This design was run with modified .lib files in place of the original ASAP7 PDK's. Gate delays, capacitances and power were changed (see the excerpt below), so these are not the results of the original ASAP7. The PDK's .lef, .gds and wire RC files are unchanged.

==> src/rtl/ip_codma_ap_engine.sv <==
// Address-phase engine for the codma bus master: buffers address requests, issues them
// with a req/grant handshake, tracks outstanding phases, fences direction changes, flushes on stop/error.
module ip_codma_ap_engine #(
  parameter int ADDR_W          = 32,
  parameter int SIZE_W          = 4,
  parameter int REQ_DEPTH       = 4,
  parameter int MAX_OUTSTANDING = 4
) (
  input  logic                                 clk_i,
  input  logic                                 reset_n_i,
  input  logic                                 stop_i,
  input  logic                                 req_valid_i,
  output logic                                 req_ready_o,
  input  logic [ADDR_W-1:0]                    req_addr_i,
  input  logic                                 req_write_i,
  input  logic [SIZE_W-1:0]                    req_size_i,
  output logic                                 bus_req_o,
  output logic [ADDR_W-1:0]                    bus_addr_o,
  output logic                                 bus_write_o,
  output logic [SIZE_W-1:0]                    bus_size_o,
  input  logic                                 bus_grant_i,
  input  logic                                 bus_error_i,
  input  logic                                 dp_done_i,
  output logic                                 tk_push_o,
  output logic                                 tk_write_o,
  output logic [SIZE_W-1:0]                    tk_size_o,
  output logic [$clog2(MAX_OUTSTANDING+1)-1:0] outstanding_o,
  output logic                                 idle_o,
  output logic                                 ap_state_error_o
);

  localparam int PTR_W = (REQ_DEPTH > 1) ? $clog2(REQ_DEPTH) : 1;
  localparam int CNT_W = $clog2(REQ_DEPTH + 1);
  localparam int OUT_W = $clog2(MAX_OUTSTANDING + 1);

  typedef enum logic [2:0] {
    ST_IDLE  = 3'd0,
    ST_ISSUE = 3'd1,
    ST_FENCE = 3'd2,
    ST_FLUSH = 3'd3
  } state_t;

  state_t state_q, state_d;

  logic [ADDR_W-1:0] addr_mem  [REQ_DEPTH];
  logic              write_mem [REQ_DEPTH];
  logic [SIZE_W-1:0] size_mem  [REQ_DEPTH];

  logic [PTR_W-1:0] wr_ptr_q, rd_ptr_q;
  logic [CNT_W-1:0] count_q;
  logic [OUT_W-1:0] outstanding_q;
  logic             inflight_write_q;
  logic             error_q;

  logic fifo_empty, fifo_full, flush_req, blocked, grant, push, dp_dec, dp_spurious, illegal_state;
  logic head_write;

  assign head_write  = write_mem[rd_ptr_q];
  assign fifo_empty  = (count_q == '0);
  assign fifo_full   = (count_q == CNT_W'(REQ_DEPTH));
  assign flush_req   = stop_i | bus_error_i;

  // Reads and writes never overlap on the bus, and the tracker depth is bounded.
  assign blocked     = (outstanding_q == OUT_W'(MAX_OUTSTANDING)) ||
                       ((outstanding_q != '0) && (head_write != inflight_write_q));

  assign bus_req_o   = (state_q == ST_ISSUE) && !fifo_empty && !blocked;
  assign grant       = bus_req_o && bus_grant_i;
  // A grant frees the head slot in the same cycle, so a full FIFO can still take a push.
  assign req_ready_o = (state_q != ST_FLUSH) && (!fifo_full || grant);
  assign push        = req_valid_i && req_ready_o;
  assign dp_dec      = dp_done_i && (outstanding_q != '0);
  assign dp_spurious = dp_done_i && (outstanding_q == '0);

  assign bus_addr_o  = bus_req_o ? addr_mem[rd_ptr_q] : '0;
  assign bus_write_o = bus_req_o && head_write;
  assign bus_size_o  = bus_req_o ? size_mem[rd_ptr_q] : '0;
  assign tk_push_o   = grant;
  assign tk_write_o  = grant && head_write;
  assign tk_size_o   = grant ? size_mem[rd_ptr_q] : '0;

  assign outstanding_o    = outstanding_q;
  assign idle_o           = fifo_empty && (outstanding_q == '0) && (state_q == ST_IDLE);
  assign ap_state_error_o = error_q;

  always_ff @(posedge clk_i) begin
    if (push) begin
      addr_mem[wr_ptr_q]  <= req_addr_i;
      write_mem[wr_ptr_q] <= req_write_i;
      size_mem[wr_ptr_q]  <= req_size_i;
    end
  end

  always_ff @(posedge clk_i or negedge reset_n_i) begin
    if (!reset_n_i) begin
      wr_ptr_q <= '0;
      rd_ptr_q <= '0;
      count_q  <= '0;
    end else if (flush_req) begin
      wr_ptr_q <= '0;
      rd_ptr_q <= '0;
      count_q  <= '0;
    end else begin
      if (push)  wr_ptr_q <= wr_ptr_q + PTR_W'(1);
      if (grant) rd_ptr_q <= rd_ptr_q + PTR_W'(1);
      count_q <= count_q + CNT_W'(push) - CNT_W'(grant);
    end
  end

  // A grant in a flush cycle was already issued on the bus, so it is still tracked.
  always_ff @(posedge clk_i or negedge reset_n_i) begin
    if (!reset_n_i) begin
      outstanding_q    <= '0;
      inflight_write_q <= 1'b0;
      error_q          <= 1'b0;
    end else begin
      if (grant && !dp_dec)      outstanding_q <= outstanding_q + OUT_W'(1);
      else if (!grant && dp_dec) outstanding_q <= outstanding_q - OUT_W'(1);
      if (grant) inflight_write_q <= head_write;
      error_q <= error_q | bus_error_i | dp_spurious | illegal_state;
    end
  end

  always_ff @(posedge clk_i or negedge reset_n_i) begin
    if (!reset_n_i) state_q <= ST_IDLE;
    else            state_q <= state_d;
  end

  always_comb begin
    state_d       = state_q;
    illegal_state = 1'b0;
    case (state_q)
      ST_IDLE:  if (!fifo_empty) state_d = ST_ISSUE;
      ST_ISSUE: begin
        if (fifo_empty)   state_d = ST_IDLE;
        else if (blocked) state_d = ST_FENCE;
      end
      ST_FENCE: begin
        if (fifo_empty)    state_d = ST_IDLE;
        else if (!blocked) state_d = ST_ISSUE;
      end
      ST_FLUSH: if (outstanding_q == '0) state_d = ST_IDLE;
      default: begin
        state_d       = ST_IDLE;
        illegal_state = 1'b1;
      end
    endcase
    if (flush_req) state_d = ST_FLUSH;
  end

endmodule

==> config.mk <==
export PLATFORM = asap7
export DESIGN_NAME = ip_codma_ap_engine
export DESIGN_NICKNAME = d
export VERILOG_FILES = /design/src/rtl/ip_codma_ap_engine.sv
export SDC_FILE = /design/constraint.sdc
export NUM_CORES = 1
export LEC_CHECK = 0
export BC_NLDM_LIB_FILES = /design/modified/asap7sc7p5t_AO_RVT_FF_nldm_211120.lib /design/modified/asap7sc7p5t_INVBUF_RVT_FF_nldm_220122.lib /design/modified/asap7sc7p5t_OA_RVT_FF_nldm_211120.lib /design/modified/asap7sc7p5t_SIMPLE_RVT_FF_nldm_211120.lib /design/modified/asap7sc7p5t_SEQ_RVT_FF_nldm_220123.lib
export BUFFER_PORTS_ARGS = -buffer_cell BUFx2_ASAP7_75t_R
export CORE_MARGIN = 1
export CORE_UTILIZATION = 64
export CORNER = BC
export CTS_CLUSTER_SIZE = 20
export DETAILED_ROUTE_END_ITERATION = 10
export PLACE_DENSITY = 0.91
export SLEW_MARGIN = 20
export SYNTH_ARGS = -nofsm -noshare
export SYNTH_HDL_FRONTEND = slang
export SYNTH_SLANG_ARGS = --single-unit
==> constraint.sdc <==
# times in ps, capacitances in fF
create_clock -name clk_i -period 1060 [get_ports clk_i]
set_input_delay 212 -clock clk_i [delete_from_list [all_inputs] [get_ports clk_i]]
set_output_delay 212 -clock clk_i [all_outputs]
set_load 5 [all_outputs]
==> asap7_excerpts/config.mk <==
# Some lines of asap7/config.mk
# A value set with ?= is a default, which the design's own settings replace.
export DONT_USE_CELLS          = *x1p*_ASAP7* *xp*_ASAP7*
export DONT_USE_CELLS          += SDF* ICG*
export PLACE_DENSITY ?= 0.60
export MIN_ROUTING_LAYER       ?= M2
export MIN_CLK_ROUTING_LAYER   ?= M4
export MAX_ROUTING_LAYER       ?= M7
==> asap7_excerpts/tech.lef <==
# Some lines of asap7/lef/asap7_tech_1x_201209.lef
LAYER M1
  TYPE ROUTING ;
  DIRECTION VERTICAL ;
  PITCH 0.036 ;
  WIDTH 0.018 ;
END M1
LAYER M2
  TYPE ROUTING ;
  DIRECTION HORIZONTAL ;
  WIDTH 0.018 ;
  PITCH 0.045 0.036 ;
END M2
LAYER M3
  TYPE ROUTING ;
  DIRECTION VERTICAL ;
  PITCH 0.036 ;
  WIDTH 0.018 ;
END M3
LAYER M4
  TYPE ROUTING ;
  DIRECTION HORIZONTAL ;
  PITCH 0.048 ;
  WIDTH 0.024 ;
END M4
LAYER M5
  TYPE ROUTING ;
  DIRECTION VERTICAL ;
  PITCH 0.048 ;
  WIDTH 0.024 ;
END M5
LAYER M6
  TYPE ROUTING ;
  DIRECTION HORIZONTAL ;
  PITCH 0.064 ;
  WIDTH 0.032 ;
END M6
LAYER M7
  TYPE ROUTING ;
  DIRECTION VERTICAL ;
  PITCH 0.064 ;
  WIDTH 0.032 ;
  TYPE ROUTING ;
  DIRECTION VERTICAL ;
END M7
# Some lines of asap7/lef/asap7sc7p5t_28_R_1x_220121a.lef
SITE asap7sc7p5t
  CLASS CORE ;
  SIZE 0.054 BY 0.270 ;
END asap7sc7p5t
==> asap7_excerpts/setRC.tcl <==
# Some lines of asap7/setRC.tcl
# Resistance in kohm and capacitance in fF, per um of wire. Final timing uses extracted values instead.
set_layer_rc -layer M2 -resistance 4.62311E-02 -capacitance 1.84542E-01
set_layer_rc -layer M3 -resistance 3.63251E-02 -capacitance 1.53955E-01
set_layer_rc -layer M4 -resistance 2.03083E-02 -capacitance 1.89434E-01
set_layer_rc -layer M5 -resistance 1.93005E-02 -capacitance 1.71593E-01
set_layer_rc -layer M6 -resistance 1.18619E-02 -capacitance 1.76146E-01
set_layer_rc -layer M7 -resistance 1.25311E-02 -capacitance 1.47030E-01
set_wire_rc -signal -resistance 3.23151E-02 -capacitance 1.73323E-01
set_wire_rc -clock -resistance 5.13971E-02 -capacitance 1.44549E-01
==> asap7_excerpts/modified/cells.lib <==
/* Modified .lib (not the original ASAP7 values) */
/* Excerpt of the modified library that the flow read. It holds, for a selection of cell families,
   the type with the most total area after synthesis of the first run. It also covers part of the
   worst setup path after synthesis of the first run. Delay tables are given for some arcs of that
   path, cut to the rows and columns near its slews and loads. Further tables are examples, with
   their first few index points only. All files have the units and conditions of the first.
   Everything else is left out. */
/* /design/modified/asap7sc7p5t_AO_RVT_FF_nldm_211120.lib (modified) */
library (asap7sc7p5t_AO_RVT_FF_nldm_211120) {
  delay_model : table_lookup;
  capacitive_load_unit (1,ff);
  leakage_power_unit : "1pW";
  time_unit : "1ps";
  voltage_unit : "1V";
  nom_voltage : 0.77;
  lu_table_template (delay_template_7x7_x1) {
    variable_1 : input_net_transition;
    variable_2 : total_output_net_capacitance;
  }
  power_lut_template (power_template_7x7_x1) {
    variable_1 : input_transition_time;
    variable_2 : total_output_net_capacitance;
  }
  cell (AO21x1_ASAP7_75t_R) {
    area : 0.08748;
    leakage_power () {
      value : 50.0292;
    }
    pin (Y) {
      direction : output;
      function : "(A1 * A2) + (B)";
      max_capacitance : 46.08;
      internal_power () {
        related_pin : "B";
        when : "(!A1 * !A2)";
        rise_power (power_template_7x7_x1) {
          index_1 ("5, 10, 20");
          index_2 ("0.72, 1.44");
          values ( \
            "0.1283, 0.134336", \
            "0.122139, 0.127106", \
            "0.118532, 0.123035" \
          );
        }
      }
    }
    pin (A1) {
      direction : input;
      capacitance : 0.675809;
    }
    pin (A2) {
      direction : input;
      capacitance : 0.691249;
    }
    pin (B) {
      direction : input;
      capacitance : 0.691565;
    }
  }
  cell (AOI21x1_ASAP7_75t_R) {
    area : 0.11664;
    pin (Y) {
      direction : output;
      function : "(!A1 * !B) + (!A2 * !B)";
      max_capacitance : 23.04;
      timing () {
        related_pin : "A2";
        timing_sense : negative_unate;
        timing_type : combinational;
        cell_fall (delay_template_7x7_x1) {
          index_1 ("40, 80");
          index_2 ("1.44, 2.88, 5.76");
          values ( \
            "21.2465, 27.8059, 39.4826", \
            "26.0984, 34.5035, 48.4549" \
          );
        }
      }
    }
    pin (A1) {
      direction : input;
      capacitance : 1.35137;
    }
    pin (A2) {
      direction : input;
      capacitance : 1.18785;
    }
    pin (B) {
      direction : input;
      capacitance : 1.35337;
    }
  }
}
/* /design/modified/asap7sc7p5t_INVBUF_RVT_FF_nldm_220122.lib (modified) */
library (asap7sc7p5t_INVBUF_RVT_FF_nldm_211120) {
  lu_table_template (delay_template_7x7_x1) {
    variable_1 : input_net_transition;
    variable_2 : total_output_net_capacitance;
  }
  cell (BUFx12f_ASAP7_75t_R) {
    area : 0.26244;
    pin (Y) {
      direction : output;
      function : "A";
      max_capacitance : 368.64;
      timing () {
        related_pin : "A";
        timing_sense : positive_unate;
        timing_type : combinational;
        cell_rise (delay_template_7x7_x1) {
          index_1 ("20, 40");
          index_2 ("11.52, 23.04");
          values ( \
            "31.6025, 37.3765", \
            "37.7622, 43.6336" \
          );
        }
      }
    }
    pin (A) {
      direction : input;
      capacitance : 2.78387;
    }
  }
  cell (BUFx2_ASAP7_75t_R) {
    area : 0.0729;
    leakage_power () {
      value : 61.7548;
    }
    pin (Y) {
      direction : output;
      function : "A";
      max_capacitance : 92.16;
    }
    pin (A) {
      direction : input;
      capacitance : 0.617435;
    }
  }
  cell (BUFx6f_ASAP7_75t_R) {
    area : 0.1458;
    pin (Y) {
      direction : output;
      function : "A";
      max_capacitance : 184.32;
      timing () {
        related_pin : "A";
        timing_sense : positive_unate;
        timing_type : combinational;
        cell_rise (delay_template_7x7_x1) {
          index_1 ("40, 80, 160");
          index_2 ("11.52, 23.04");
          values ( \
            "42.0992, 51.8078", \
            "50.5278, 60.2516", \
            "61.0435, 70.9338" \
          );
        }
      }
    }
    pin (A) {
      direction : input;
      capacitance : 1.42648;
    }
  }
  cell (INVx1_ASAP7_75t_R) {
    area : 0.04374;
    leakage_power () {
      value : 33.2685;
    }
    pin (Y) {
      direction : output;
      function : "!A";
      max_capacitance : 46.08;
    }
    pin (A) {
      direction : input;
      capacitance : 0.827296;
    }
  }
  cell (INVx2_ASAP7_75t_R) {
    area : 0.05832;
    pin (Y) {
      direction : output;
      function : "!A";
      max_capacitance : 92.16;
      timing () {
        related_pin : "A";
        timing_sense : negative_unate;
        timing_type : combinational;
        cell_rise (delay_template_7x7_x1) {
          index_1 ("40, 80");
          index_2 ("5.76, 11.52");
          values ( \
            "21.5833, 30.9503", \
            "29.0018, 41.6746" \
          );
        }
      }
    }
    pin (A) {
      direction : input;
      capacitance : 1.59774;
    }
  }
}
/* /design/modified/asap7sc7p5t_OA_RVT_FF_nldm_211120.lib (modified) */
library (asap7sc7p5t_OA_RVT_FF_nldm_211120) {
  lu_table_template (delay_template_7x7_x1) {
    variable_1 : input_net_transition;
    variable_2 : total_output_net_capacitance;
  }
  cell (OA211x2_ASAP7_75t_R) {
    area : 0.11664;
    leakage_power () {
      value : 57.1324;
    }
    pin (Y) {
      direction : output;
      function : "(A1 * B * C) + (A2 * B * C)";
      max_capacitance : 92.16;
      timing () {
        related_pin : "A1";
        timing_sense : positive_unate;
        timing_type : combinational;
        cell_rise (delay_template_7x7_x1) {
          index_1 ("5, 10, 20");
          index_2 ("1.44, 2.88");
          values ( \
            "20.7141, 23.8005", \
            "22.2332, 25.2172", \
            "25.1579, 28.2144" \
          );
        }
      }
    }
    pin (A1) {
      direction : input;
      capacitance : 0.508696;
    }
    pin (A2) {
      direction : input;
      capacitance : 0.536194;
    }
    pin (B) {
      direction : input;
      capacitance : 0.410796;
    }
    pin (C) {
      direction : input;
      capacitance : 0.420425;
    }
  }
}
/* /design/modified/asap7sc7p5t_SIMPLE_RVT_FF_nldm_211120.lib (modified) */
library (asap7sc7p5t_SIMPLE_RVT_FF_nldm_250407) {
  lu_table_template (delay_template_7x7) {
    variable_1 : input_net_transition;
    variable_2 : total_output_net_capacitance;
  }
  power_lut_template (power_template_7x7) {
    variable_1 : input_transition_time;
    variable_2 : total_output_net_capacitance;
  }
  cell (AND3x1_ASAP7_75t_R) {
    area : 0.08748;
    cell_leakage_power : 36.1101;
    leakage_power () {
      value : 36.1101;
    }
    pin (Y) {
      direction : output;
      function : "(A * B * C)";
      max_capacitance : 46.08;
      internal_power () {
        related_pin : "C";
        rise_power (power_template_7x7) {
          index_1 ("5, 10, 20");
          index_2 ("0.72, 1.44, 2.88");
          values ( \
            "0.344019, 0.353361, 0.364635", \
            "0.333875, 0.343116, 0.354425", \
            "0.324463, 0.330509, 0.340583" \
          );
        }
      }
    }
    pin (A) {
      direction : input;
      capacitance : 0.829719;
    }
    pin (B) {
      direction : input;
      capacitance : 0.777808;
    }
    pin (C) {
      direction : input;
      capacitance : 0.81968;
    }
  }
  cell (AND4x1_ASAP7_75t_R) {
    area : 0.10206;
    pin (Y) {
      direction : output;
      function : "(A * B * C * D)";
      max_capacitance : 46.08;
      timing () {
        related_pin : "B";
        timing_sense : positive_unate;
        timing_type : combinational;
        cell_rise (delay_template_7x7) {
          index_1 ("5, 10, 20");
          index_2 ("0.72, 1.44");
          values ( \
            "26.0289, 29.7322", \
            "27.1976, 30.8915", \
            "29.7175, 33.4035" \
          );
        }
      }
    }
    pin (A) {
      direction : input;
      capacitance : 0.835139;
    }
    pin (B) {
      direction : input;
      capacitance : 0.779601;
    }
    pin (C) {
      direction : input;
      capacitance : 0.777381;
    }
    pin (D) {
      direction : input;
      capacitance : 0.800171;
    }
  }
  cell (FAx1_ASAP7_75t_R) {
    area : 0.20412;
    cell_leakage_power : 106.164;
    leakage_power () {
      value : 106.164;
    }
    pin (CON) {
      direction : output;
      function : "(!A * !B) + (!A * !CI) + (!B * !CI)";
      max_capacitance : 46.08;
      timing () {
        related_pin : "A";
        timing_sense : negative_unate;
        timing_type : combinational;
        cell_rise (delay_template_7x7) {
          index_1 ("5, 10");
          index_2 ("0.72, 1.44");
          values ( \
            "18.2599, 23.1738", \
            "20.0205, 24.9509" \
          );
        }
      }
    }
    pin (SN) {
      direction : output;
      function : "(A * B * !CI) + (A * !B * CI) + (!A * B * CI) + (!A * !B * !CI)";
      max_capacitance : 46.08;
    }
    pin (A) {
      direction : input;
      capacitance : 1.79809;
    }
    pin (B) {
      direction : input;
      capacitance : 1.97294;
    }
    pin (CI) {
      direction : input;
      capacitance : 1.45314;
    }
  }
  cell (NAND2x1_ASAP7_75t_R) {
    area : 0.08748;
    cell_leakage_power : 40.8928;
    leakage_power () {
      value : 40.8928;
    }
    pin (Y) {
      direction : output;
      function : "(!A) + (!B)";
      max_capacitance : 46.08;
      timing () {
        related_pin : "A";
        timing_sense : negative_unate;
        timing_type : combinational;
        cell_rise (delay_template_7x7) {
          index_1 ("5, 10");
          index_2 ("0.72, 1.44");
          values ( \
            "11.6324, 14.6358", \
            "14.091, 17.1123" \
          );
        }
      }
    }
    pin (A) {
      direction : input;
      capacitance : 1.04661;
    }
    pin (B) {
      direction : input;
      capacitance : 1.04813;
    }
  }
  cell (NOR2x1_ASAP7_75t_R) {
    area : 0.08748;
    cell_leakage_power : 35.7809;
    leakage_power () {
      value : 35.7809;
    }
    pin (Y) {
      direction : output;
      function : "(!A * !B)";
      max_capacitance : 46.08;
      timing () {
        related_pin : "A";
        timing_sense : negative_unate;
        timing_type : combinational;
        cell_rise (delay_template_7x7) {
          index_1 ("5, 10");
          index_2 ("0.72, 1.44, 2.88");
          values ( \
            "12.7678, 16.3226, 23.2753", \
            "15.0612, 18.7295, 25.7169" \
          );
        }
      }
    }
    pin (A) {
      direction : input;
      capacitance : 1.00228;
    }
    pin (B) {
      direction : input;
      capacitance : 1.01585;
    }
  }
  cell (OR3x1_ASAP7_75t_R) {
    area : 0.08748;
    cell_leakage_power : 48.0524;
    leakage_power () {
      value : 48.0524;
    }
    pin (Y) {
      direction : output;
      function : "(A) + (B) + (C)";
      max_capacitance : 46.08;
      timing () {
        related_pin : "A";
        timing_sense : positive_unate;
        timing_type : combinational;
        cell_rise (delay_template_7x7) {
          index_1 ("5, 10, 20");
          index_2 ("0.72, 1.44");
          values ( \
            "16.1766, 19.5471", \
            "18.4554, 21.8301", \
            "21.568, 24.9914" \
          );
        }
      }
    }
    pin (A) {
      direction : input;
      capacitance : 0.758286;
    }
    pin (B) {
      direction : input;
      capacitance : 0.711297;
    }
    pin (C) {
      direction : input;
      capacitance : 0.749671;
    }
  }
  cell (TIEHIx1_ASAP7_75t_R) {
    area : 0.04374;
    cell_leakage_power : 0.501611;
    leakage_power () {
      value : 0.501611;
    }
    pin (H) {
      direction : output;
      function : "1";
    }
  }
  cell (XNOR2x2_ASAP7_75t_R) {
    area : 0.16038;
    cell_leakage_power : 80.2698;
    leakage_power () {
      value : 80.2698;
    }
    pin (Y) {
      direction : output;
      function : "(A * B) + (!A * !B)";
      max_capacitance : 92.16;
      timing () {
        related_pin : "A";
        timing_sense : non_unate;
        timing_type : combinational;
        cell_rise (delay_template_7x7) {
          index_1 ("5, 10");
          index_2 ("1.44, 2.88, 5.76");
          values ( \
            "27.1632, 30.1335, 35.4663", \
            "28.6768, 31.6542, 36.9816" \
          );
        }
      }
    }
    pin (A) {
      direction : input;
      capacitance : 1.4502;
    }
    pin (B) {
      direction : input;
      capacitance : 1.35922;
    }
  }
}
/* /design/modified/asap7sc7p5t_SEQ_RVT_FF_nldm_220123.lib (modified) */
library (asap7sc7p5t_SEQ_RVT_FF_nldm_220123) {
  lu_table_template (delay_template_7x7) {
    variable_1 : input_net_transition;
    variable_2 : total_output_net_capacitance;
  }
  power_lut_template (passive_power_template_7x1) {
    variable_1 : input_transition_time;
  }
  cell (DFFHQNx1_ASAP7_75t_R) {
    area : 0.2916;
    leakage_power () {
      value : 129.6;
    }
    pin (QN) {
      direction : output;
      function : "IQN";
      max_capacitance : 46.08;
      timing () {
        related_pin : "CLK";
        timing_sense : non_unate;
        timing_type : rising_edge;
        cell_rise (delay_template_7x7) {
          index_1 ("5, 10, 20");
          index_2 ("0.72, 1.44");
          values ( \
            "35.7802, 39.3114", \
            "37.4475, 40.9365", \
            "40.1652, 43.6985" \
          );
        }
      }
    }
    pin (CLK) {
      direction : input;
      capacitance : 0.485469;
      internal_power () {
        when : "(!D * !QN)";
        fall_power (passive_power_template_7x1) {
          index_1 ("5, 10");
          values ( \
            "0.802932, 0.796451" \
          );
        }
      }
    }
    pin (D) {
      direction : input;
      capacitance : 0.577855;
    }
    ff (IQN,IQNN) {
      clocked_on : "CLK";
      next_state : "!D";
    }
  }
}
The following results are with the modified .lib, not the original.
* Yosys cells after proc, flatten, opt, wreduce, memory -nomap -nowiden *
Memory sizes are Yosys's and may differ from the RTL's.
Cells that the tools add are included.

cells by class
  reductions and logical operators = 30
  muxes and demuxes = 21
  add/subtract/negate cells = 6
  bitwise gates (word level) = 4
  multiply operators = 0
  equal/unequal tests = 11
  order comparisons = 0
  shift-type cells = 0
  divide/modulo/power cells = 0

operators with widths
  cell                                                   count
  two-way mux 32 bit                                     1
  two-way mux 3 bit                                      10
  logical AND 1 bit                                      14
  one-hot mux 3 bit (4 select lines)                     1
  logical NOT 3 bit                                      3
  two-way mux 2 bit                                      4
  two-way mux 4 bit                                      2
  inequality test 4 bit, second input constant           2
  equality test 3 x 2 -> 1 bit, second input constant    2
  equality test 3 bit, second input constant             2
  inequality test 3 bit, second input constant           2
  nonzero test 2 bit                                     3
  logical NOT 1 bit                                      5
  adder 2 x 1 -> 2 bit, second input constant            2
  bitwise OR 1 bit                                       4
  AND reduction 4 bit                                    1
  OR reduction 4 bit                                     1
  adder 3 x 1 -> 3 bit                                   1
  adder 3 x 1 -> 3 bit, second input constant            1
  equality test 3 x 1 -> 1 bit, second input constant    1
  two-way mux 1 bit                                      3
  inequality test 3 x 2 -> 1 bit, second input constant  1
  nonzero test 3 bit                                     1
  subtractor 3 x 1 -> 3 bit                              1
  other kinds (3)                                        4

word-level totals
  logic and storage cells = 82
  latch bits = 0
  output and inout port bits = 50
  bits in read-only memories = 0
  memory bits (writable) = 148
  input bits = 44
  memories kept = 3
  register bits = 15

memories
  memory     words  width  read ports  clocked after memory_dff  write ports  line  RTL
  addr_mem   4      32     1           0                         1            45    logic [ADDR_W-1:0] addr_mem [REQ_DEPTH];
  size_mem   4      4      1           0                         1            47    logic [SIZE_W-1:0] size_mem [REQ_DEPTH];
  write_mem  4      1      1           0                         1            46    logic write_mem [REQ_DEPTH];

* Logic depth before layout (Yosys ltp) *
Gate-level depths: netlist of the first run.
An unclocked memory read counts as a cell.

  depth in word-level cells = 13
  mapped depth = 13

* Least setup slack after synthesis of the first run *
No wires, ideal clock.

  path type = input port to output port
  from = input port bus_grant_i
  to = output port req_ready_o
  slack = 425.2 ps
  path buffers = 3
  arrival = 422.8 ps
  required time = 848.0 ps
  stages = 6
  cell sequence = AND4x1 > BUFx2 > AOI21x1 > INVx2 > BUFx6f > BUFx12f

between the ends
  word-level cells in the longest chain between the ends = 3

RTL lines
  element            line  RTL
  start, declared    21    input logic bus_grant_i,
  logical AND 1 bit  68    assign grant = bus_req_o && bus_grant_i;
  logical OR 1 bit   70    assign req_ready_o = (state_q != ST_FLUSH) && (!fifo_full || grant);
  logical AND 1 bit  70
  end, declared      13    output logic req_ready_o,

Every way passes these cells.

* Worst setup path after layout of the first run *
  from = register rd_ptr_q[1]
  to = output port req_ready_o

between the ends
  word-level cells in the longest chain between the ends = 9

RTL lines
  element                  line  RTL
  start, declared          49    logic [PTR_W-1:0] wr_ptr_q, rd_ptr_q;
  start signal, assigned   105   if (grant) rd_ptr_q <= rd_ptr_q + PTR_W'(1);
  memory read (4 x 1 bit)  n/a
  inequality test 1 bit    65    ((outstanding_q != '0) && (head_write != inflight_write_q));
  logical AND 1 bit        65
  logical OR 1 bit         64    assign blocked = (outstanding_q == OUT_W'(MAX_OUTSTANDING)) ||
  logical NOT 1 bit        n/a
  logical AND 1 bit        67    assign bus_req_o = (state_q == ST_ISSUE) && !fifo_empty && !blocked;
  logical AND 1 bit        68
  logical OR 1 bit         70
  logical AND 1 bit        70

Every way passes these cells.

* Cells and area after synthesis of the first run, for the excerpt's cell types *
cells by type
  library cell      count  area of all instances (um^2)
  DFFHQNx1          148    43.157
  AO21x1            125    10.935
  AND3x1            123    10.760
  OA211x2           72     8.398
  INVx1             165    7.217
  NAND2x1           78     6.823
  BUFx2             71     5.176
  OR3x1             43     3.762
  XNOR2x2           6      0.962
  BUFx6f            5      0.729
  NOR2x1            8      0.700
  AND4x1            5      0.510
  FAx1              2      0.408
  BUFx12f           1      0.262
  AOI21x1           2      0.233
  INVx2             2      0.117
  TIEHIx1           1      0.044
  other types (14)  126    16.767
  all cells         983    116.961

* Slew, load and delay along the worst setup path after synthesis of the first run *
No wires, ideal clock.

launch
  path type = input port to output port
  arrival at the input port = 212.0 ps

arc by arc
  library cell  pins     edges         slew at the input (ps)  fanout  load capacitance (fF)  arc delay (ps)
  AND4x1        B to Y   rise to rise  0.0                     1       0.62                   24.3
  BUFx2         A to Y   rise to rise  13.3                    9       7.41                   42.8
  AOI21x1       A2 to Y  rise to fall  44.5                    4       3.83                   32.5
  INVx2         A to Y   fall to rise  48.9                    10      11.24                  32.8
  BUFx6f        A to Y   rise to rise  43.5                    10      12.38                  43.6
  BUFx12f       A to Y   rise to rise  29.8                    10      11.88                  34.8

at the end point
  arrival = 422.8 ps
  required time = 848.0 ps
  slack = 425.2 ps

The following results are with the modified .lib, not the original.
==> summary.md, run 1 <==
| Metric | Value |
|---|---|
| Detailed Routing Iterations Pass 1 | `4` |
| GR Overflow Total | `0` |
| Final Slew Violations | `0` |
| Mean Syn Cell Area | `0.119 µm²` |
| Startpoint Class | `register` |
| Post_cts resized | `0` |
| Final setup TNS | `0 ps` |
| Clock sink count | `162` |
| Worst slew pin tran | `246 ps` |
| Ys Warns | `1` |
| Die H | `~16 µm` |
| DRT Wirelength | `2320 µm` |
| Post CTS Setup Buffer Count | `0` |
| Dpl hpwl | `1390 µm` |
| RSZ-0062 raised after global routing | `false` |
| Area after DPL | `~120 µm²` |
| Total CTS buffers | `17` |
| Critical path type | `reg2out` |
| Final period util | `82.6%` |
| Max cap viols | `0` |
| Initial drt markers | `186` |
| Core ar. | `178 µm²` |
| Vias/cell | `7.50` |
| Final hold vios | `0` |
| Gate Count Post-Synth | `about 980` |
| DRC | `0` |
| Fin area | `128 µm²` |
| Largest net degree at the start of global routing | `86` |
| Routed WL per cell | `about 2.0 µm` |
| Clk pin slew, worst setup/hold paths | `22 ps` |
| R2R Setup Slk | `between 300 and 400 ps` |
| H-tree depth | `4` |
| Layout Cells excl Fill | `1151` |
| Post-synth ARST share | `8.64%` |
| Tot GR Track Use | `11.7%` |
| Max Freq | `between 1 and 1.5 GHz` |
| Vias in the first global route | `7897` |
| Fin nets | `roughly 1100` |
| Final setup violation count | `0` |
| Worst VDD drop | `0.00154 V` |
| Vias post-DR | `8632` |
| Total Power | `721 µW` |
| Hold Crit Class | `reg2reg` |
| Post-layout min period | `876 ps` |
| Post-synthesis sequential area ratio | `41.4%` |
| Crit Path Max Fanout | `45` |
| Relative slew slack | `roughly 23%` |
| Root Buffer | `BUFx4` |
| CTS tree | `done` |
| Post-Syn Area | `about 120 µm²` |
| Die area | `241 µm²` |
| Area Overhead vs Synth | `9.19%` |
| Post-cts hold buffer count | `0` |
| Port Buffers | `93` |
| Longest Clk Path Bufs | `2` |
| Clock Latency Late Sink | `approximately 120 ps` |
| Outcome | `finished clean` |
| Antenna Cells | `0` |
| Ports | `94` |
| Flops & latches, synth | `162` |
| Initial Util | `65.7%` |
| Ratio of cells with drive above 1 in the final layout | `30.6%` |
| Placed insts | `1118` |
| First-pass GRT wire length | `3750 µm` |
| RePlAce Congestion | `0.535` |
| Final setup skew | `6.82 ps` |
| Leak | `0.0594 µW` |
| Die W | `around 16 µm` |
| # rows | `49` |
| Main synth FF type | `DFFHQNx1` |
| Worst Path Required | `roughly 850 ps` |
| Arrival time of the worst setup path | `around 660 ps` |
| Synth unique cells | `31` |
| CP Capture Type | `primary output` |
| Power density of the placed cells | `around 5600 nW/µm²` |
| Post-detailed-route count of antenna-violating nets | `0` |
-- area by class of cell --
cell class,count,area (µm²)
flip-flops and latches,162,48.5
tie cells,14,0.612
clock buffers,27,5.13
repair buffers,103,7.95
inverters,167,7.35
well taps,98,2.86
clock inverters,5,0.365
multi-input cells,575,55.0
fillers,856,50.2
-- critical path, cell delays in order (launching register included) --
cell and delay (ps):
DFFASRHQNx1 53, BUFx3 74, AND3x1 35, AND2x2 22
OR5x1 104, AOI21x1 51, INVx3 41, BUFx16f 69
BUFx2 59
-- synthesized netlist by cell type, drive strengths merged (2+ instances only) --
master     number  area [µm²]
INV           167        7.33
DFFHQN        148        43.2
AO21          126        11.0
AND3          123        10.8
NAND2          81        7.26
BUF            78        6.25
OA21           76        7.76
OA211          72        8.40
OR3            43        3.76
AND2           18        1.57
DFFASRHQN      14        5.31
NOR2            8       0.700
XNOR2           6       0.962
AND4            5       0.510
OR2             3       0.262
OR4             3       0.306
AOI21           2       0.233
FA              2       0.408
OA22            2       0.292
-- registers in the layout, indices dropped and copies added, names as in the netlist --
signal	count
addr_mem	128
size_mem	16
write_mem	4
count_q	3
outstanding_o	3
rd_ptr_q	2
state_q	2
wr_ptr_q	2
ap_state_error_o	1
inflight_write_q	1
-- cell families (layout without fill, tap and decap cells) --
kind of cell / after synthesis / count (layout) / synth area share, %
flip-flops: 162 / 162 / 41.4
buffers and inverters: 245 / 302 / 11.6
AND/OR/NAND/NOR: 286 / 286 / 21.7
adder cells (fa/ha/maj): 3 / 3 / 0.461
AO/OA/AOI/OAI: 279 / 279 / 23.8
XOR/XNOR: 7 / 7 / 0.960
other: 1 / 14 / 0.0374
-- through the flow --
step | worst slack, ps | hold slack [ps] | util, %
finish | 184 | 50.0 | 71.8
global route | 170 | 51.5 | 71.8
CTS | 203 | 49.8 | 71.6
detailed placement | 335 | 48.9 | 68.5
global placement | 340 | 48.9 | 68.5
floorplan | 425 | 48.1 | -
-- layout by cell type (no fill, tap or decap), types with 7 or more instances in the layout --
cell type	instances
AND2x2	18
AND3x1	123
AO21x1	125
BUFx10	16
BUFx2	94
BUFx3	8
BUFx8	7
DFFASRHQNx1	14
DFFHQNx1	148
INVx1	165
NAND2x1	77
NOR2x1	7
OA211x2	72
OA21x2	76
OR3x1	43
TIEHIx1	14
-- power by group --
group | total, µW | switching (µW) | internal (µW) | leakage (µW)
clock network | 185 | 86.5 | 98.5 | 0.00364
logic | 188 | 107 | 80.7 | 0.0337
registers | 349 | 27.6 | 321 | 0.0221
total | 721 | 221 | 500 | 0.0594
-- metal layers --
metal,GRT usage (%),vias up,wire length (µm)
M1,-,3352,-
M2,27.2,4557,819
M3,23.8,643,1140
M4,3.07,80,285
M5,2.99,0,72
M6,0,0,0
M7,0,-,0
-- worst paths after layout --
kind                       cells past startpoint          endpoint             from
hold reg to reg                                2   addr_mem[3][20]  addr_mem[3][20]
min in group asynchronous                      1        count_q[1]        reset_n_i
max in group asynchronous                      1  inflight_write_q        reset_n_i
setup reg to reg                               8    addr_mem[3][1]      rd_ptr_q[1]
setup / recovery                               8       req_ready_o      rd_ptr_q[1]
hold / removal                                 2   addr_mem[3][20]  addr_mem[3][20]
Note: power is estimated with default switching activity, not from simulation.
==> run 2: changes to the inputs <==
CORE_UTILIZATION = 59   (was 64)
PLACE_DENSITY = 0.85   (was 0.91)
clock period = 870 ps   (was 1060 ps; I/O delays follow)
The following results are with the modified .lib, not the original.
==> run 2 against run 1 <==
Register-to-register slack worse by 220 ps. Routed wire length shrank 1.6%. First-iteration DRC count grew 37%.
==> summary.md, run 2 (synthesized netlist as in run 1, its figures left out) <==
| Metric | Value |
|---|---|
| Clock Power Share | `24.3% (-1.3 points)` |
| Post-cts hold buffer count | `0 (unchanged)` |
| Worst VDD drop | `0.00205 V (+33%)` |
| Hold Path End | `addr_mem[3][15]` |
| Critical path cell sequence | `INVx1 > AO21x2 > AND2x2 > OR5x1 > BUFx3 > AOI21x1 > INVx3 > BUFx2` |
| Fill cells | `1023 (+20%)` |
| DRC | `0 (unchanged)` |
| Routed M4 length | `258 µm (-9.5%)` |
| Most common cell after layout, fill and taps aside | `INVx1` |
| Largest register FFs | `128 (unchanged)` |
| R2R Setup Slk | `175 ps (-217 ps)` |
| M2 Routed Length | `875 µm (+6.8%)` |
| Reg2reg path depth | `9 (+1)` |
| Dpl hpwl | `1410 µm (+1.3%)` |
| Pint | `597 µW (+19%)` |
| Sequential share of power | `49.4% (+1.1 points)` |
| M3 wire len | `1080 µm (-5.1%)` |
| Hold_sp | `addr_mem[3][15]` |
| DRT Wirelength | `2280 µm (-1.6%)` |
| RSZ-0062 raised after global routing | `false` |
| Hold Crit Class | `reg2reg` |
| Sw Ratio | `30.5% (-0.13 points)` |
| Post CTS Setup Buffer Count | `0 (unchanged)` |
| Area Overhead vs Synth | `8.65%` |
| Vias post-DR | `8383 (-2.9%)` |
| Startpoint Class | `register` |
| Relative slew slack | `20.6% (-2.6 points)` |
| Max Freq | `around 1.2 GHz` |
| Core ar. | `193 µm² (+8.7%)` |
| Leak | `0.0587 µW (-1.2%)` |
| Reg area | `48.5 µm² (unchanged)` |
| Clock Latency Late Sink | `121 ps (about the same)` |
| Biggest register | `addr_mem` |
| Antenna Cells | `0 (unchanged)` |
| Detailed Routing Iterations Pass 1 | `4 (unchanged)` |
| R2r startpoint | `rd_ptr_q[0]` |
| Vias/cell | `7.26 (-3.2%)` |
| Fin nets | `1087 (+0.092%)` |
| Placed insts | `1124 (+0.54%)` |
| Die area | `259 µm² (+7.4%)` |
| Fin worst setup slack | `42.4 ps (-142 ps)` |
| Max cap viols | `0 (unchanged)` |
| Tot GR Track Use | `10.7% (-1.0 points)` |
| Routed WL per cell | `1.98 µm (-1.9%)` |
| Final period util | `between 90% and 100%` |
| CP max stage cell | `DFFASRHQNx1` |
| Regs by FF count | `addr_mem (128), size_mem (16), write_mem (4)` |
| Critical path type | `reg2out` |
| Final hold vios | `0 (unchanged)` |
| Layout Cells excl Fill | `1155 (+0.35%)` |
| Area after DPL | `122 µm² (+0.19%)` |
| Ratio of cells with drive above 1 in the final layout | `30.6% (unchanged)` |
| Port Buffers | `93 (unchanged)` |
| Final setup skew | `6.60 ps (-0.219 ps)` |
| CTS tree | `done` |
| CP delay by family, top | `buffers and inverters` |
| Clk pin slew, worst setup/hold paths | `22 ps (about the same)` |
| Crit path launch | `rd_ptr_q[0]` |
| Post-layout min period | `828 ps` |
| Combinational fraction of design power | `26.3% (+0.3 points)` |
| Fin area | `127 µm² (-0.49%)` |
| Clock sink count | `162 (unchanged)` |
| Pre-CTS setup slack | `169 ps (-166 ps)` |
| Ports | `94 (unchanged)` |
| Die H | `16.1 µm (+3.6%)` |
| Initial drt markers | `255 (+37%)` |
| Crit Path Max Fanout | `48 (+6.7%)` |
| CP max stage delay | `123 ps (+19 ps)` |
| CP bufs+invs | `4 (unchanged)` |
| Post_cts resized | `0 (unchanged)` |
| Total CTS buffers | `17 (unchanged)` |
| Power density of the placed cells | `6760 nW/µm² (+20%)` |
| Root Buffer | `BUFx4` |
| Reg2Reg Capture Point | `addr_mem[3][30]` |
| First-pass GRT wire length | `3660 µm (-2.3%)` |
| Hold path depth | `2 (unchanged)` |
| Final Slew Violations | `0 (unchanged)` |
| Final setup violation count | `0 (unchanged)` |
| Highest metal used | `M5` |
| H-tree depth | `4 (unchanged)` |
| Arrival time of the worst setup path | `654 ps (-10 ps)` |
| RePlAce Congestion | `0.535 (about the same)` |
| Vias in the first global route | `7581 (-4.0%)` |
| Longest Clk Path Bufs | `2 (unchanged)` |
| Multi-input gate area | `55.0 µm² (unchanged)` |
| Worst Path Required | `696 ps (-152 ps)` |
| Die W | `16.1 µm (+3.6%)` |
| Worst slew pin tran | `254 ps (+8.44 ps)` |
| # rows | `51 (+4.1%)` |
| Initial Util | `60.5% (-5.3 points)` |
| GR Overflow Total | `0 (unchanged)` |
| Commonest non-fill, non-tap cells in the layout | `165 x INVx1, 148 x DFFHQNx1, 125 x AO21x1, 123 x AND3x1, 99 x BUFx2` |
| Switching power | `262 µW (+19%)` |
| CP Capture Type | `primary output` |
| Largest net degree at the start of global routing | `62 (-28%)` |
| Post-detailed-route count of antenna-violating nets | `0 (unchanged)` |
| Final setup TNS | `0 ps (unchanged)` |
| Outcome | `finished clean` |
## run 2: cell types whose count changed in the layout (fill, tap and decap cells not counted), moves of 2 or more
cell,delta
BUFx8,-3
INVx3,-2
BUFx2,+5
BUFx3,+3
## run 2: layout make-up
| class | instances | share of cell area, % |
|---|---|---|
| Tap cell | 102 | 2.34 |
| Tie cell | 14 | 0.482 |
| Clock buffer | 28 | 3.73 |
| Inverter | 167 | 5.78 |
| Sequential cell | 162 | 38.1 |
| Clock inverter | 3 | 0.172 |
| Multi-Input combinational cell | 575 | 43.3 |
| Timing Repair Buffer | 104 | 6.09 |
## run 2: worst register-to-register path, stage by stage (launching register included)
cell and delay (ps):
DFFASRHQNx1 123, INVx1 38, AO21x2 58, AND2x2 28, OR5x1 58, BUFx3 49
AOI21x1 38, BUFx3 89, NOR2x2 156, OA21x2 54
## run 2: worst max-delay path by stage
stage                     cells after the start  slack (ps)            end
after floorplan                               6         311    req_ready_o
after global placement                        8         178  bus_size_o[0]
after detailed placement                      8         169  bus_size_o[0]
after CTS                                     8          39  bus_size_o[0]
after global routing                          8          21  bus_size_o[0]
final                                         8          42    req_ready_o
## run 2: power by group through the flow
stage | Clock, µW | Sequential, µW | Combinational [µW]
floorplan | 0 | 433 | 207
global placement | 0 | 437 | 222
detailed placement | 0 | 438 | 224
CTS | 210 | 425 | 225
global route | 217 | 428 | 237
finish | 209 | 424 | 226
## run 2: metrics by stage
stage	hold slack, ps	util [%]	total power [µW]
after floorplan	48.1	-	640
after global placement	49.1	63.2	659
after detailed placement	48.7	63.2	661
after CTS	50.0	65.7	859
after global routing	51.5	65.7	882
final	49.9	65.7	859
## run 2: metal layers
layer  GRT usage, %  vias to the layer above
M3             21.1                      532
M7                0                        -
M1                -                     3353
M4             2.65                       74
M6                0                        0
M5             3.00                        0
M2             25.4                     4424
==> run 3: changes to the inputs <==
ABC_AREA = 1   (was unset)
CORE_UTILIZATION = 45   (was 59)
PLACE_DENSITY = 0.69   (was 0.85)
The following results are with the modified .lib, not the original.
==> run 3 against run 2 <==
Maximum frequency up 3.9%. Non-clock buffer count is 5 lower. Final cell count fell by 5.1%. Synthesized cell count decreased by 8.7%. Area after synthesis down 0.96%. Sequential share of layout area rose by 0.18 points. Register-to-register slack improved by 64 ps. Sequential power is 8.3% higher. Clock skew is 0.77 ps higher. Total power grew 1.0%. Core utilization shrank 16 points. Critical path type unchanged. Largest cell class unchanged.
==> summary.md, run 3 <==
| Metric | Value |
|---|---|
| Vias post-DR | `7462 (-11%)` |
| Root Buffer | `BUFx4` |
| CTS tree | `done` |
| Mean Syn Cell Area | `0.129 µm² (+8.5%)` |
| Max cap viols | `0 (unchanged)` |
| CP max stage cell | `BUFx6f` |
| Arrival time of the worst setup path | `623 ps (-31 ps)` |
| Final setup skew | `7.37 ps (+0.772 ps)` |
| Post-cts hold buffer count | `0 (unchanged)` |
| Final hold vios | `0 (unchanged)` |
| Hold Crit Class | `reg2reg` |
| Flops & latches, synth | `162 (unchanged)` |
| Vias in the first global route | `6841 (-9.8%)` |
| Power density of the placed cells | `6860 nW/µm² (+1.5%)` |
| Fin nets | `1011 (-7.0%)` |
| Worst VDD drop | `0.00254 V (+24%)` |
| Antenna Cells | `0 (unchanged)` |
| Post-detailed-route count of antenna-violating nets | `0 (unchanged)` |
| Post CTS Setup Buffer Count | `0 (unchanged)` |
| Critical path type | `reg2out` |
| Final setup TNS | `0 ps (unchanged)` |
| Post_cts resized | `0 (unchanged)` |
| Initial Util | `45.5% (-15 points)` |
| Final Slew Violations | `0 (unchanged)` |
| Most common cell after layout, fill and taps aside | `NAND2x1` |
| Synth unique cells | `29 (-6.5%)` |
| Die W | `18.0 µm (+12%)` |
| DRC | `0 (unchanged)` |
| Most common cell in the netlist | `NAND2x1` |
| Clock sink count | `162 (unchanged)` |
| Vias/cell | `6.81 (-6.2%)` |
| Total CTS buffers | `17 (unchanged)` |
| Detailed Routing Iterations Pass 1 | `4 (unchanged)` |
| Final setup violation count | `0 (unchanged)` |
| Longest Clk Path Bufs | `2 (unchanged)` |
| Startpoint Class | `register` |
| Die area | `326 µm² (+26%)` |
| Outcome | `finished clean` |
| Relative slew slack | `27.4% (+6.8 points)` |
| Clock Latency Late Sink | `122 ps (+2 ps)` |
| Max Freq | `1.26 GHz (+3.9%)` |
| Post-synthesis sequential area ratio | `41.8% (+0.40 points)` |
| Dpl hpwl | `1270 µm (-10%)` |
| Crit Path Max Fanout | `76 (+58%)` |
| Fin worst setup slack | `73.3 ps (+30.9 ps)` |
| Commonest non-fill, non-tap cells in the layout | `262 x NAND2x1, 148 x DFFHQNx1, 94 x BUFx2, 89 x OAI21x1, 81 x OA21x2` |
| CP bufs+invs | `6 (+2)` |
| Gate Count Post-Synth | `897 (-8.7%)` |
| Fill cells | `1332 (+30%)` |
| Area Overhead vs Synth | `9.19%` |
| # rows | `59 (+16%)` |
| Largest register FFs | `128 (unchanged)` |
| Die H | `18.0 µm (+12%)` |
| DRT Wirelength | `2010 µm (-12%)` |
| CP Capture Type | `primary output` |
| Core ar. | `255 µm² (+32%)` |
| Routed WL per cell | `1.83 µm (-7.4%)` |
| Top cells by count, synth | `262 x NAND2x1, 148 x DFFHQNx1, 89 x OAI21x1` |
| CP delay by family, top | `buffers and inverters` |
| Critical path cell sequence | `BUFx6f > AND2x2 > NOR2x1 > OAI21x1 > INVx1 > OAI21x1 > INVx1 > OAI21x1 > INVx1 > BUFx6f > AND2x2 > BUFx2` |
| Pre-CTS setup slack | `196 ps (+26.5 ps)` |
| RSZ-0062 raised after global routing | `false` |
| Leak | `0.0564 µW (-4.0%)` |
| GR Overflow Total | `0 (unchanged)` |
| Post-layout min period | `797 ps (-30.9 ps)` |
| Final Util | `49.7% (-16 points)` |
| Clk pin slew, worst setup/hold paths | `25 ps (+3 ps)` |
| Synth area leader | `DFFHQNx1` |
| CP max stage delay | `91 ps (-32 ps)` |
| Worst Path Required | `696 ps (about the same)` |
| Final period util | `91.6% (-3.6 points)` |
| Ports | `94 (unchanged)` |
| Post-synth ARST share | `8.64% (unchanged)` |
| Synth top area share | `37.3% (+0.36 points)` |
| Ranking of synthesized cells by area | `DFFHQNx1 37%, NAND2x1 20%, OAI21x1 9.0%` |
| Largest net degree at the start of global routing | `77 (+24%)` |
| RePlAce Congestion | `0.527 (-1.6%)` |
| Ratio of cells with drive above 1 in the final layout | `27.4% (-3.2 points)` |
| Main synth FF type | `DFFHQNx1` |
| Regs by FF count | `addr_mem (128), size_mem (16), write_mem (4)` |
| Ys Warns | `1 (unchanged)` |
| Post-Syn Area | `116 µm² (-0.96%)` |
| First-pass GRT wire length | `3220 µm (-12%)` |
| Port Buffers | `93 (unchanged)` |
| Tot GR Track Use | `7.57% (-3.1 points)` |
| Initial drt markers | `108 (-58%)` |
| Biggest register | `addr_mem` |
| Worst slew pin tran | `232 ps (-21.9 ps)` |
| H-tree depth | `4 (unchanged)` |
==> run 3: layout make-up <==
cell class,count,area [µm²],share of cell area [%]
multi-input cells,601,58.3,46.1
flip-flops and latches,162,48.5,38.3
inverters,70,3.11,2.46
clock inverters,10,0.729,0.576
tie cells,14,0.612,0.484
repair buffers,99,7.54,5.96
well taps,118,3.44,2.72
clock buffers,22,4.26,3.37
==> run 3: through the flow <==
step | power (µW) | hold slack, ps | area, µm² | cells
after floorplan | 641 | 35.4 | 116 | 910
after global placement | 667 | 36.5 | 121 | 1064
after detailed placement | 667 | 37.0 | 121 | 1064
after CTS | 872 | 37.8 | 126 | 1096
after global routing | 893 | 39.3 | 126 | 1096
final | 868 | 37.2 | 126 | 1096
==> run 3: path summary, 6_finish.rpt <==
| kind | depth (start not counted) | start | slack (ps) | to |
|---|---|---|---|---|
| max | 12 | rd_ptr_q[0] | 73 | bus_size_o[1] |
| min | 1 | size_mem[3][3] | 37 | size_mem[3][3] |
| max reg2reg | 14 | rd_ptr_q[0] | 239 | addr_mem[1][23] |
| min reg2reg | 1 | size_mem[3][3] | 37 | size_mem[3][3] |
| max in group asynchronous | 1 | reset_n_i | 776 | wr_ptr_q[1] |
| min in group asynchronous | 1 | reset_n_i | 68 | outstanding_o[2] |
==> run 3: cell families (layout without fill, tap and decap cells) <==
logic type               count (synthesis)  in the layout  synth area share [%]
AO/OA/AOI/OAI                          257            257                  23.6
other                                    1             14                0.0378
AND/OR/NAND/NOR                        338            338                  25.8
buffers and inverters                  133            201                  7.82
adder cells (fa/ha/maj)                  2              2                 0.352
XOR/XNOR                                 4              4                 0.554
flip-flops                             162            162                  41.8
==> run 3: where the power goes <==
group          leakage (µW)  total (µW)  switching, µW  internal (µW)
clock               0.00335         214            110            104
sequential           0.0178         459           45.4            413
combinational        0.0352         195           95.6           99.5
==> run 3: per-layer routing <==
| layer | part of all wire, % | vias up | track usage, % | wire (µm) |
|---|---|---|---|---|
| M5 | 3.1 | 0 | 2.19 | 63 |
| M4 | 8.0 | 70 | 2.52 | 160 |
| M3 | 47 | 304 | 14.8 | 942 |
| M7 | 0 | - | 0 | 0 |
| M6 | 0 | 0 | 0 | 0 |
| M2 | 42 | 4061 | 17.6 | 839 |
| M1 | - | 3027 | - | - |
